==> src/rtl/dmem_port_arbiter.sv <==
// rtl/dmem_port_arbiter.sv - round-robin data memory port arbiter with bounded burst hold
module dmem_port_arbiter #(
    parameter int ADDR_W    = 8,
    parameter int DATA_W    = 32,
    parameter int MAX_BURST = 4
) (
    input  logic              clk,
    input  logic              rst,
    input  logic              m0_req,
    input  logic              m0_we,
    input  logic [ADDR_W-1:0] m0_addr,
    input  logic [DATA_W-1:0] m0_wdata,
    output logic              m0_gnt,
    output logic              m0_rvalid,
    input  logic              m1_req,
    input  logic              m1_we,
    input  logic [ADDR_W-1:0] m1_addr,
    input  logic [DATA_W-1:0] m1_wdata,
    output logic              m1_gnt,
    output logic              m1_rvalid,
    output logic [DATA_W-1:0] rdata,
    output logic              mem_en,
    output logic              mem_we,
    output logic [ADDR_W-1:0] mem_addr,
    output logic [DATA_W-1:0] mem_wdata,
    input  logic [DATA_W-1:0] mem_rdata
);

    localparam int               CNT_W     = $clog2(MAX_BURST + 1);
    localparam logic [CNT_W-1:0] BURST_LIM = CNT_W'(MAX_BURST);
    localparam logic [CNT_W-1:0] CNT_ONE   = CNT_W'(1);

    logic             owner_q, owner_d;
    logic             owner_valid_q, owner_valid_d;
    logic [CNT_W-1:0] burst_cnt_q, burst_cnt_d;
    logic             rr_ptr_q, rr_ptr_d;
    logic             rd_pend0_q, rd_pend0_d;
    logic             rd_pend1_q, rd_pend1_d;

    logic gnt0, gnt1, gnt_any, pick;

    // Same-cycle grant: a single requester wins outright; under contention the
    // owner keeps the port until its burst budget is spent, else the other side wins.
    always_comb begin
        gnt0 = 1'b0;
        gnt1 = 1'b0;
        pick = rr_ptr_q;
        if (!rst) begin
            if (m0_req && !m1_req) begin
                gnt0 = 1'b1;
            end else if (m1_req && !m0_req) begin
                gnt1 = 1'b1;
            end else if (m0_req && m1_req) begin
                if (owner_valid_q && (burst_cnt_q < BURST_LIM)) begin
                    pick = owner_q;
                end else if (owner_valid_q) begin
                    pick = ~owner_q;
                end else begin
                    pick = rr_ptr_q;
                end
                gnt0 = ~pick;
                gnt1 = pick;
            end
        end
    end

    assign gnt_any = gnt0 | gnt1;
    assign m0_gnt  = gnt0;
    assign m1_gnt  = gnt1;

    // Memory port mux; idle cycles drive zeros so the bus is quiet.
    always_comb begin
        mem_en    = gnt_any;
        mem_we    = 1'b0;
        mem_addr  = '0;
        mem_wdata = '0;
        if (gnt0) begin
            mem_we    = m0_we;
            mem_addr  = m0_addr;
            mem_wdata = m0_wdata;
        end else if (gnt1) begin
            mem_we    = m1_we;
            mem_addr  = m1_addr;
            mem_wdata = m1_wdata;
        end
    end

    // Next-state for ownership, burst counting and read tracking.
    always_comb begin
        owner_d       = owner_q;
        owner_valid_d = 1'b0;
        burst_cnt_d   = '0;
        rr_ptr_d      = rr_ptr_q;
        if (gnt_any) begin
            owner_d       = gnt1;
            owner_valid_d = 1'b1;
            rr_ptr_d      = ~gnt1;
            if (!owner_valid_q || (owner_q != gnt1)) begin
                burst_cnt_d = CNT_ONE;
            end else if (burst_cnt_q >= BURST_LIM) begin
                burst_cnt_d = BURST_LIM;
            end else begin
                burst_cnt_d = burst_cnt_q + CNT_ONE;
            end
        end
        rd_pend0_d = gnt0 & ~m0_we;
        rd_pend1_d = gnt1 & ~m1_we;
    end

    // State registers with synchronous reset.
    always_ff @(posedge clk) begin
        if (rst) begin
            owner_q       <= 1'b0;
            owner_valid_q <= 1'b0;
            burst_cnt_q   <= '0;
            rr_ptr_q      <= 1'b0;
            rd_pend0_q    <= 1'b0;
            rd_pend1_q    <= 1'b0;
        end else begin
            owner_q       <= owner_d;
            owner_valid_q <= owner_valid_d;
            burst_cnt_q   <= burst_cnt_d;
            rr_ptr_q      <= rr_ptr_d;
            rd_pend0_q    <= rd_pend0_d;
            rd_pend1_q    <= rd_pend1_d;
        end
    end

    // A reset arriving right after a read grant suppresses that read's return.
    assign m0_rvalid = rd_pend0_q & ~rst;
    assign m1_rvalid = rd_pend1_q & ~rst;
    assign rdata     = mem_rdata;

endmodule

==> config.mk <==
export PLATFORM = asap7
export DESIGN_NAME = dmem_port_arbiter
export DESIGN_NICKNAME = d
export VERILOG_FILES = /design/src/rtl/dmem_port_arbiter.sv
export SDC_FILE = /design/constraint.sdc
export NUM_CORES = 1
export LEC_CHECK = 0
export ABC_AREA = 1
export BUFFER_PORTS_ARGS = -buffer_cell BUFx2_ASAP7_75t_R
export CAP_MARGIN = 15
export CORE_MARGIN = 1
export CORE_UTILIZATION = 35
export CORNER = TC
export CTS_CLUSTER_DIAMETER = 8
export DETAILED_ROUTE_END_ITERATION = 7
export GPL_TIMING_DRIVEN = 0
export HOLD_SLACK_MARGIN = 8.0
export PLACE_DENSITY = 0.94
export SYNTH_ARGS = -nofsm -noshare
export SYNTH_HDL_FRONTEND = slang
export SYNTH_SLANG_ARGS = --single-unit
export TNS_END_PERCENT = 100
==> constraint.sdc <==
# times in ps, capacitances in fF
create_clock -name clk -period 556 [get_ports clk]
set_input_delay 111.2 -clock clk [delete_from_list [all_inputs] [get_ports clk]]
set_output_delay 111.2 -clock clk [all_outputs]
set_load 1 [all_outputs]
==> results of run 1 <==
worst max-delay path, stage by stage:
cell     delay, ps
BUFx2           19
INVx1           12
AOI21x1         15
OAI21x1         26
AOI21x1         50
BUFx3           41
AND2x2          24
AO21x1          16
BUFx2           20
cell usage after synthesis:
| cell type | number |
|---|---|
| AND2x2 | 41 |
| AO21x1 | 42 |
| AO22x2 | 1 |
| AOI21x1 | 7 |
| BUFx2 | 34 |
| BUFx3 | 6 |
| BUFx6f | 1 |
| DFFHQNx1 | 8 |
| INVx1 | 11 |
| INVx2 | 1 |
| NAND2x1 | 4 |
| NAND3x1 | 1 |
| NOR2x1 | 5 |
| NOR2x2 | 1 |
| NOR3x1 | 3 |
| OA21x2 | 1 |
| OAI21x1 | 3 |
| XNOR2x1 | 1 |
| XOR2x2 | 1 |
per-stage QoR:
step           worst slack, ps  hold WS (ps)
6_report                   109          71.8
4_1_cts                    106          71.8
2_1_floorplan              170          64.9
3_3_place_gp               112          66.6
3_5_place_dp               107          71.5
5_1_grt                   95.4          75.0
flip-flops by register name (all words and copies together), names as in the netlist:
signal         count
burst_cnt_q        3
owner_q            1
owner_valid_q      1
rd_pend0_q         1
rd_pend1_q         1
rr_ptr_q           1
cell families (layout without fill, tap and decap cells):
family / after synthesis / in the layout / share of synthesized area (%)
buf+inv: 53 / 218 / 22.2
xor+xnor: 2 / 2 / 2.02
compound gates: 54 / 54 / 30.6
flops: 8 / 8 / 14.0
simple gates: 55 / 55 / 31.1
power groups by stage:
stage | registers (mW) | logic, mW | clock network, mW
after global routing | 0.0204 | 0.0578 | 0.0121
after global placement | 0.0208 | 0.0546 | 0
after detailed placement | 0.0209 | 0.0554 | 0
final | 0.0204 | 0.0552 | 0.0110
after CTS | 0.0204 | 0.0556 | 0.0113
after floorplan | 0.0207 | 0.0299 | 0
layout make-up:
class                      instances  share of cell area [%]
buffer                            41                    10.5
timing repair buffer             162                    39.2
tap                               50                    4.84
multi-input combinational        111                    35.2
clock buffer                       3                   0.727
sequential                         8                    7.75
inverter                          12                    1.79
final timing paths:
| path | from | end | cells past startpoint |
|---|---|---|---|
| hold / removal | burst_cnt_q[0]$_SDFF_PP0_ | burst_cnt_q[0]$_SDFF_PP0_ | 2 |
| setup / recovery | m0_req | mem_wdata[14] | 9 |
| setup reg to reg | burst_cnt_q[2]$_SDFF_PP0_ | owner_q$_SDFFE_PP0P_ | 7 |
| hold reg to reg | burst_cnt_q[0]$_SDFF_PP0_ | burst_cnt_q[0]$_SDFF_PP0_ | 2 |
routing by layer:
| layer | GRT usage [%] | up-vias | routed length (um) |
|---|---|---|---|
| M1 | - | 851 | - |
| M2 | 17.3 | 932 | 189 |
| M3 | 18.5 | 236 | 260 |
| M4 | 6.71 | 103 | 128 |
| M5 | 6.53 | 0 | 91 |
| M6 | 0 | 0 | 0 |
| M7 | 0 | - | 0 |
==> key figures, run 1 <==
Global route
  – Number of global-route vias before repair: 2276
  – Largest net degree at the start of global routing: 11
  – Overflow after GRT: 0
  – Global-route wire length before repair: 996 um
  – GRT Overall Usage: 9.91%

Cells and area
  – Finished Layout Cells: 387
  – Area grow syn2layout: 81.2%
  – Finished Cell Area: 30.1 um2
  – Multi-input gate area: 10.6 um2
  – Final net count: 457
  – Register area: 2.33 um2
  – Fill cells: 275
  – Commonest cells after routing, fill and taps aside: 199 x BUFx2, 42 x AO21x1, 41 x AND2x2, 11 x INVx1, 8 x DFFHQNx1
  – Antenna diodes: 0
  – Layout cell share with drive strength beyond 1: 74.8%
  – Final Util: 65.0%
  – Commonest non-fill, non-tap cell in the layout: BUFx2

CTS
  – Clock-pin slew on the worst setup and hold paths: 15 ps
  – Clk sink count: 8
  – Buffer depth of the longest clock path: 2
  – Post-CTS setup buffers: 0
  – Post-CTS Hold Buffers: 0
  – Clock Latency Late Sink: 37 ps
  – CTS root buffer: BUFx2
  – H-Tree Depth: 1
  – CTS tree: built
  – Post-cts repair resize count: 0
  – CTS Buf Count: 3

Place
  – Post-DP Area: 29.9 um2
  – Detail Placement HPWL: 613 um
  – Global placement routability congestion: 0.585
  – Placed cells: 384
  – Buffers on Ports: 162

Drt
  – DR WL/cell: 1.73 um
  – Vias per inst: 5.48
  – DRC: 0
  – Via count: 2122
  – Drt initial violations: 1
  – Drt first pass iters: 3
  – Post-route ant nets: 0
  – Routed WL: 669 um

Setup path
  – Worst Path Max Fanout: 10
  – Flop2flop setup slack: 294 ps
  – Arrival @ worst endpoint: 335 ps
  – Worst Setup End Kind: primary output
  – Startpoint Class: input port
  – Critical path class: input port to primary output
  – Data required, critical path: 445 ps

Logic synthesis
  – Cell Area, Synth: 16.6 um2
  – Largest area contributor in the netlist: AO21x1
  – Yosys cell types: 19
  – Seq/Total Area, Yosys: 14.0%
  – Mean Syn Cell Area: 0.0966 um2
  – YS warnings: 1
  – Synth top area cells: AO21x1 22%, AND2x2 22%, BUFx2 15%
  – Top cell type's share of synthesized area: 22.1%
  – Cells after Synth: 172
  – Flop and latch count out of synthesis: 8
  – Synth Net Count: 290

Timing
  – Fmax: 2240 MHz
  – Final Hold Violating Endpoints: 0
  – RSZ-0062 raised after global routing: false
  – Worst-Margin Slew: 84.2 ps
  – Period minus WS final: 447 ps
  – Rel. slew slack: 73.7%
  – Final Setup Violations: 0
  – Crit share post-route: 80.3%
  – Pins Over Slew Limit: 0
  – Skew final: 1.66 ps
  – Setup TNS: 0 ps

Run
  – Max Cap Violations: 0

Min path
  – Worst min path class: flop to flop

Floorplan
  – Initial cell density of the core: 35.9%
  – DIE AREA: 79.0 um2
  – FP Rows: 25
  – Core Box Area: 46.3 um2
  – I/O Pins: 196
  – Die W: 8.89 um
  – Die H: 8.89 um

Power
  – Leakage: 28.7 nW
  – Internal power: 0.0576 mW
  – VDD IR max: 0.632 mV
  – Final total power: 0.0865 mW
  – Register share of total power: 23.6%
  – Switching Share: 33.4%
  – Net load switching power: 0.0289 mW
  – Power share of the clock group: 12.7%
  – Gate power share: 63.7%
  – PD cells: 2880 nW/um2

Run status
  – Outcome: completed
No activity file was read; power rests on OpenSTA's default activity.
==> run 2: changes to the inputs <==
--- a/config.mk
+++ b/config.mk
@@ -9,13 +9,13 @@
 export BUFFER_PORTS_ARGS = -buffer_cell BUFx2_ASAP7_75t_R
 export CAP_MARGIN = 15
 export CORE_MARGIN = 1
-export CORE_UTILIZATION = 35
+export CORE_UTILIZATION = 32
 export CORNER = TC
 export CTS_CLUSTER_DIAMETER = 8
 export DETAILED_ROUTE_END_ITERATION = 7
 export GPL_TIMING_DRIVEN = 0
 export HOLD_SLACK_MARGIN = 8.0
-export PLACE_DENSITY = 0.94
+export PLACE_DENSITY = 0.88
 export SYNTH_ARGS = -nofsm -noshare
 export SYNTH_HDL_FRONTEND = slang
 export SYNTH_SLANG_ARGS = --single-unit
==> constraint.sdc (replaced) <==
# times in ps, capacitances in fF
create_clock -name clk -period 460 [get_ports clk]
set_input_delay 92 -clock clk [delete_from_list [all_inputs] [get_ports clk]]
set_output_delay 92 -clock clk [all_outputs]
set_load 1 [all_outputs]
==> run 2 against run 1 <==
Net effect: register-to-register slack worse by 92 ps; die area rose by 7.2%; critical path depth shrank 2; combinational power rose by 20%; non-clock buffer count unchanged; clock power rose by 21%; clock-buffer cell count did not move; global-route usage is 0.57 points lower; power grew 20%; cell count increased by 0.52%; critical path type is now flop to primary output.
==> key figures, run 2 (synthesized netlist as in run 1, its figures left out) <==
Run status
  – Outcome: completed

Setup path
  – Data required, critical path: 368 ps (-77 ps)
  – Slowest stage delay, CP: 70 ps (+20 ps)
  – Kind of cell adding the most delay to the critical path: compound AO/OA/AOI/OAI gates
  – Critical path class: flop to primary output
  – Crit path buf inv count: 2 (-2)
  – Crit-path cells: XNOR2x1, OAI21x1, AOI21x1, BUFx3, AND2x2, AO21x1, BUFx2
  – Worst path slowest cell: DFFHQNx1
  – Worst Path Max Fanout: 10 (unchanged)
  – Arrival @ worst endpoint: 316 ps (-19 ps)
  – Startpoint Class: flop
  – Worst Setup End Kind: primary output

Cells and area
  – Commonest cells after routing, fill and taps aside: 199 x BUFx2, 42 x AO21x1, 41 x AND2x2, 11 x INVx1, 8 x DFFHQNx1
  – Commonest non-fill, non-tap cell in the layout: BUFx2
  – Antenna diodes: 0 (unchanged)
  – Layout cell share with drive strength beyond 1: 74.8% (unchanged)
  – Reg with most FFs: burst_cnt_q
  – Area grow syn2layout: 81.6%
  – Final net count: 457 (unchanged)
  – Max reg flops: 3 (unchanged)

Drt
  – DR WL/cell: 1.66 um (-3.9%)
  – M4 wire len: 112 um (-13%)
  – Post-route ant nets: 0 (unchanged)
  – Vias per inst: 5.48 (about the same)
  – Drt initial violations: 29 (+28)
  – M3 Routed Length: 255 um (-1.9%)
  – Routed WL: 646 um (-3.4%)
  – M2 WL: 191 um (+1.1%)
  – Via count: 2131 (+0.42%)
  – Drt first pass iters: 4 (+1)
  – DRC: 0 (unchanged)

Floorplan
  – I/O Pins: 196 (unchanged)
  – Initial cell density of the core: 33.2% (-2.7 points)
  – Die W: 9.20 um (+3.5%)
  – Die H: 9.20 um (+3.5%)
  – DIE AREA: 84.7 um2 (+7.2%)
  – FP Rows: 26 (+4.0%)
  – Core Box Area: 50.0 um2 (+8.1%)

Timing
  – Final Hold Violating Endpoints: 0 (unchanged)
  – Fmax: 2450 MHz
  – RSZ-0062 raised after global routing: false
  – Rel. slew slack: 74.4% (+0.70 points)
  – Skew final: 1.80 ps (+0.140 ps)
  – Pins Over Slew Limit: 0 (unchanged)
  – Crit share post-route: 88.7%
  – Final Setup Violations: 0 (unchanged)
  – Worst-Margin Slew: 81.9 ps (-2.24 ps)
  – Period minus WS final: 408 ps
  – Setup TNS: 0 ps (unchanged)

Power
  – PD cells: 3460 nW/um2 (+20%)
  – VDD IR max: 0.606 mV (-4.1%)
  – Leakage: 28.7 nW (unchanged)
  – Final total power: 0.104 mW (+20%)

Place
  – Global placement routability congestion: 0.580 (-0.82%)
  – Detail Placement HPWL: 599 um (-2.3%)
  – Buffers on Ports: 162 (unchanged)

Global route
  – Global-route wire length before repair: 1.03 mm (+3.1%)
  – Overflow after GRT: 0 (unchanged)
  – GRT Overall Usage: 9.34% (-0.57 points)
  – Largest net degree at the start of global routing: 11 (unchanged)
  – Number of global-route vias before repair: 2259 (-0.75%)

Run
  – Max Cap Violations: 0 (unchanged)

CTS
  – H-Tree Depth: 1 (unchanged)
  – Clock-pin slew on the worst setup and hold paths: 15 ps (about the same)
  – Clk sink count: 8 (unchanged)
  – CTS tree: built
  – Clock Latency Late Sink: 37 ps (about the same)
  – Buffer depth of the longest clock path: 2 (unchanged)
  – Post-CTS Hold Buffers: 0 (unchanged)
  – CTS Buf Count: 3 (unchanged)
  – Post-CTS setup buffers: 0 (unchanged)
  – Post-cts repair resize count: 0 (unchanged)
  – CTS root buffer: BUFx2

Min path
  – Worst min path class: input port to flop
-- run 2: cell counts in the layout (fill, tap and decap cells not counted) --
No cell type changed its count.
-- run 2: cell type report --
type | instances | area (um2)
Timing Repair Buffer | 162 | 11.8
Clock buffer | 3 | 0.219
Buffer | 41 | 3.15
Tap cell | 52 | 1.52
Inverter | 12 | 0.539
Multi-Input combinational cell | 111 | 10.6
Fill cell | 288 | 19.9
Sequential cell | 8 | 2.33
-- run 2: metal layers --
metal / GRT usage (%) / vias to the layer above / share of wire, %
M5: 7.00 / 0 / 13
M6: 0 / 0 / 0
M1: - / 851 / -
M3: 17.0 / 242 / 39
M7: 0 / - / 0
M4: 6.18 / 106 / 17
M2: 16.2 / 932 / 30
-- run 2: final timing paths --
check	from	endpoint	slack, ps	cells after the start
worst max register to register	burst_cnt_q[2]$_SDFF_PP0_	owner_q$_SDFFE_PP0P_	202	7
worst max-delay path	owner_q$_SDFFE_PP0P_	mem_wdata[10]	52	7
worst min register to register	burst_cnt_q[0]$_SDFF_PP0_	burst_cnt_q[0]$_SDFF_PP0_	70	2
worst min-delay path	m1_we	rd_pend1_q$_SDFF_PP0_	67	2
-- run 2: power by group --
group,leakage (nW),switching (mW),internal (mW)
clock network,0.205,0.00663,0.00666
logic,26.7,0.0262,0.0402
registers,1.80,0.00174,0.0228
total,28.7,0.0346,0.0697
-- run 2: metrics by stage --
stage                     cells  hold WS, ps  instance area [um2]  setup slack, ps  util (%)
after detailed placement    386         70.1                 29.9             54.5      59.8
after global routing        389         65.0                 30.2             38.3      60.3
after global placement      386         67.2                 29.9             53.8      59.8
after floorplan             172         64.9                 16.6              112         -
after CTS                   389         66.3                 30.2             50.2      60.3
final                       389         66.6                 30.2             51.8      60.3
==> run 3: changes to the inputs <==
--- a/config.mk
+++ b/config.mk
@@ -15,6 +15,7 @@
 export DETAILED_ROUTE_END_ITERATION = 7
 export GPL_TIMING_DRIVEN = 0
 export HOLD_SLACK_MARGIN = 8.0
+export MAX_ROUTING_LAYER = M5
 export PLACE_DENSITY = 0.88
 export SYNTH_ARGS = -nofsm -noshare
 export SYNTH_HDL_FRONTEND = slang
==> run 3 against run 2 <==
Net effect: clock-buffer cell count unchanged; combinational power about the same; sequential power about the same; sequential cell count unchanged; utilization unchanged; cell area unchanged; hold slack about the same; critical endpoint unchanged; critical path depth unchanged.
==> key figures, run 3 (synthesized netlist as in run 1, its figures left out) <==
Timing
  – Final Setup Violations: 0 (unchanged)
  – Crit share post-route: 88.8% (about the same)
  – RSZ-0062 raised after global routing: false
  – Setup TNS: 0 ps (unchanged)
  – Period minus WS final: 408 ps (+0.0458 ps)
  – Rel. slew slack: 74.1% (-0.34 points)
  – Final Hold Violating Endpoints: 0 (unchanged)
  – Fmax: 2450 MHz (about the same)
  – Setup ws final: 51.7 ps (-0.0458 ps)
  – Pins Over Slew Limit: 0 (unchanged)
  – Skew final: 1.81 ps (+0.0135 ps)
  – Worst-Margin Slew: 83.0 ps (+1.09 ps)
  – Fin Hold WS: 66.5 ps (-0.0243 ps)

Place
  – Placed cells: 386 (unchanged)
  – Post-DP Area: 29.9 um2 (unchanged)
  – Pre-CTS worst setup slack: 54.4 ps (-0.0613 ps)
  – Buffers on Ports: 162 (unchanged)
  – Detail Placement HPWL: 599 um (unchanged)
  – Global placement routability congestion: 0.641 (+10%)

CTS
  – Buffer depth of the longest clock path: 2 (unchanged)
  – Clk sink count: 8 (unchanged)
  – Post-cts repair resize count: 0 (unchanged)
  – CTS Buf Count: 3 (unchanged)
  – Clock Latency Late Sink: 37 ps (about the same)
  – CTS root buffer: BUFx2
  – Post-CTS Hold Buffers: 0 (unchanged)
  – Post-CTS setup buffers: 0 (unchanged)
  – Clock-pin slew on the worst setup and hold paths: 15 ps (about the same)
  – CTS tree: built
  – H-Tree Depth: 1 (unchanged)

Setup path
  – Crit-path cells: XNOR2x1, OAI21x1, AOI21x1, BUFx3, AND2x2, AO21x1, BUFx2
  – Worst Path Max Fanout: 10 (unchanged)
  – Worst Setup End Kind: primary output
  – Worst path slowest cell: DFFHQNx1
  – Data required, critical path: 368 ps (about the same)
  – Arrival @ worst endpoint: 316 ps (about the same)
  – Startpoint Class: flop
  – Slowest stage delay, CP: 70 ps (about the same)
  – Critical path class: flop to primary output

Cells and area
  – Layout cell share with drive strength beyond 1: 74.8% (unchanged)
  – Final net count: 457 (unchanged)
  – Commonest cells after routing, fill and taps aside: 199 x BUFx2, 42 x AO21x1, 41 x AND2x2, 11 x INVx1, 8 x DFFHQNx1
  – Area grow syn2layout: 81.6% (unchanged)
  – Reg with most FFs: burst_cnt_q
  – Finished Cell Area: 30.2 um2 (unchanged)
  – Max reg flops: 3 (unchanged)
  – Fill cells: 288 (unchanged)
  – Register area: 2.33 um2 (unchanged)
  – Commonest non-fill, non-tap cell in the layout: BUFx2
  – Finished Layout Cells: 389 (unchanged)
  – Multi-input gate area: 10.6 um2 (unchanged)
  – Final Util: 60.3% (unchanged)
  – Antenna diodes: 0 (unchanged)

Global route
  – Overflow after GRT: 0 (unchanged)
  – Largest net degree at the start of global routing: 11 (unchanged)
  – Global-route wire length before repair: 1.03 mm (about the same)
  – GRT Overall Usage: 12.1% (+2.8 points)
  – Number of global-route vias before repair: 2249 (-0.44%)

Drt
  – DRC: 0 (unchanged)
  – M3 Routed Length: 252 um (-1.2%)
  – M4 wire len: 91 um (-19%)
  – Vias per inst: 5.47 (-0.14%)
  – Post-route ant nets: 0 (unchanged)
  – M2 WL: 212 um (+11%)
  – DR WL/cell: 1.66 um (+0.15%)
  – Via count: 2128 (-0.14%)
  – Drt first pass iters: 4 (unchanged)
  – Routed WL: 647 um (+0.15%)
  – Drt initial violations: 11 (-62%)

Power
  – VDD IR max: 0.606 mV (about the same)
  – Leakage: 28.7 nW (unchanged)
  – Final total power: 0.104 mW (about the same)
  – PD cells: 3460 nW/um2 (about the same)

Floorplan
  – Die W: 9.20 um (unchanged)
  – FP Rows: 26 (unchanged)
  – DIE AREA: 84.7 um2 (unchanged)
  – Core Box Area: 50.0 um2 (unchanged)
  – Initial cell density of the core: 33.2% (unchanged)
  – I/O Pins: 196 (unchanged)
  – Die H: 9.20 um (unchanged)

Run status
  – Outcome: completed

Min path
  – Worst min path class: input port to flop

Run
  – Max Cap Violations: 0 (unchanged)
## run 3: cell type report
cell class | count | area share, %
inverters | 12 | 1.79
well taps | 52 | 5.03
flip-flops and latches | 8 | 7.74
plain buffers | 41 | 10.4
clock buffers | 3 | 0.725
repair buffers | 162 | 39.2
multi-input cells | 111 | 35.1
## run 3: worst paths after layout
check | endpoint | cells past startpoint | start | slack, ps
max reg2reg | owner_q$_SDFFE_PP0P_ | 7 | burst_cnt_q[2]$_SDFF_PP0_ | 202
min | rd_pend1_q$_SDFF_PP0_ | 2 | m1_we | 67
max | mem_wdata[10] | 7 | owner_q$_SDFFE_PP0P_ | 52
min reg2reg | burst_cnt_q[0]$_SDFF_PP0_ | 2 | burst_cnt_q[0]$_SDFF_PP0_ | 70
## run 3: power by group
part	switching (mW)	total [mW]	leakage (nW)	internal, mW
Clock	0.00664	0.0133	0.205	0.00666
Combinational	0.0262	0.0664	26.7	0.0402
Sequential	0.00174	0.0246	1.80	0.0228
## run 3: metal layers
| metal | global-route usage [%] | share of wire (%) |
|---|---|---|
| M7 | - | 0 |
| M6 | - | 0 |
| M5 | 7.25 | 14 |
| M4 | 4.47 | 14 |
| M3 | 16.8 | 39 |
| M2 | 17.7 | 33 |
## run 3: critical path, delay by kind of cell, from the launching register on
family,cells,cell delay (ps)
AO/OA/AOI/OAI,3,91
flip-flops,1,70
buffers and inverters,2,60
XOR/XNOR,1,32
AND/OR/NAND/NOR,1,24
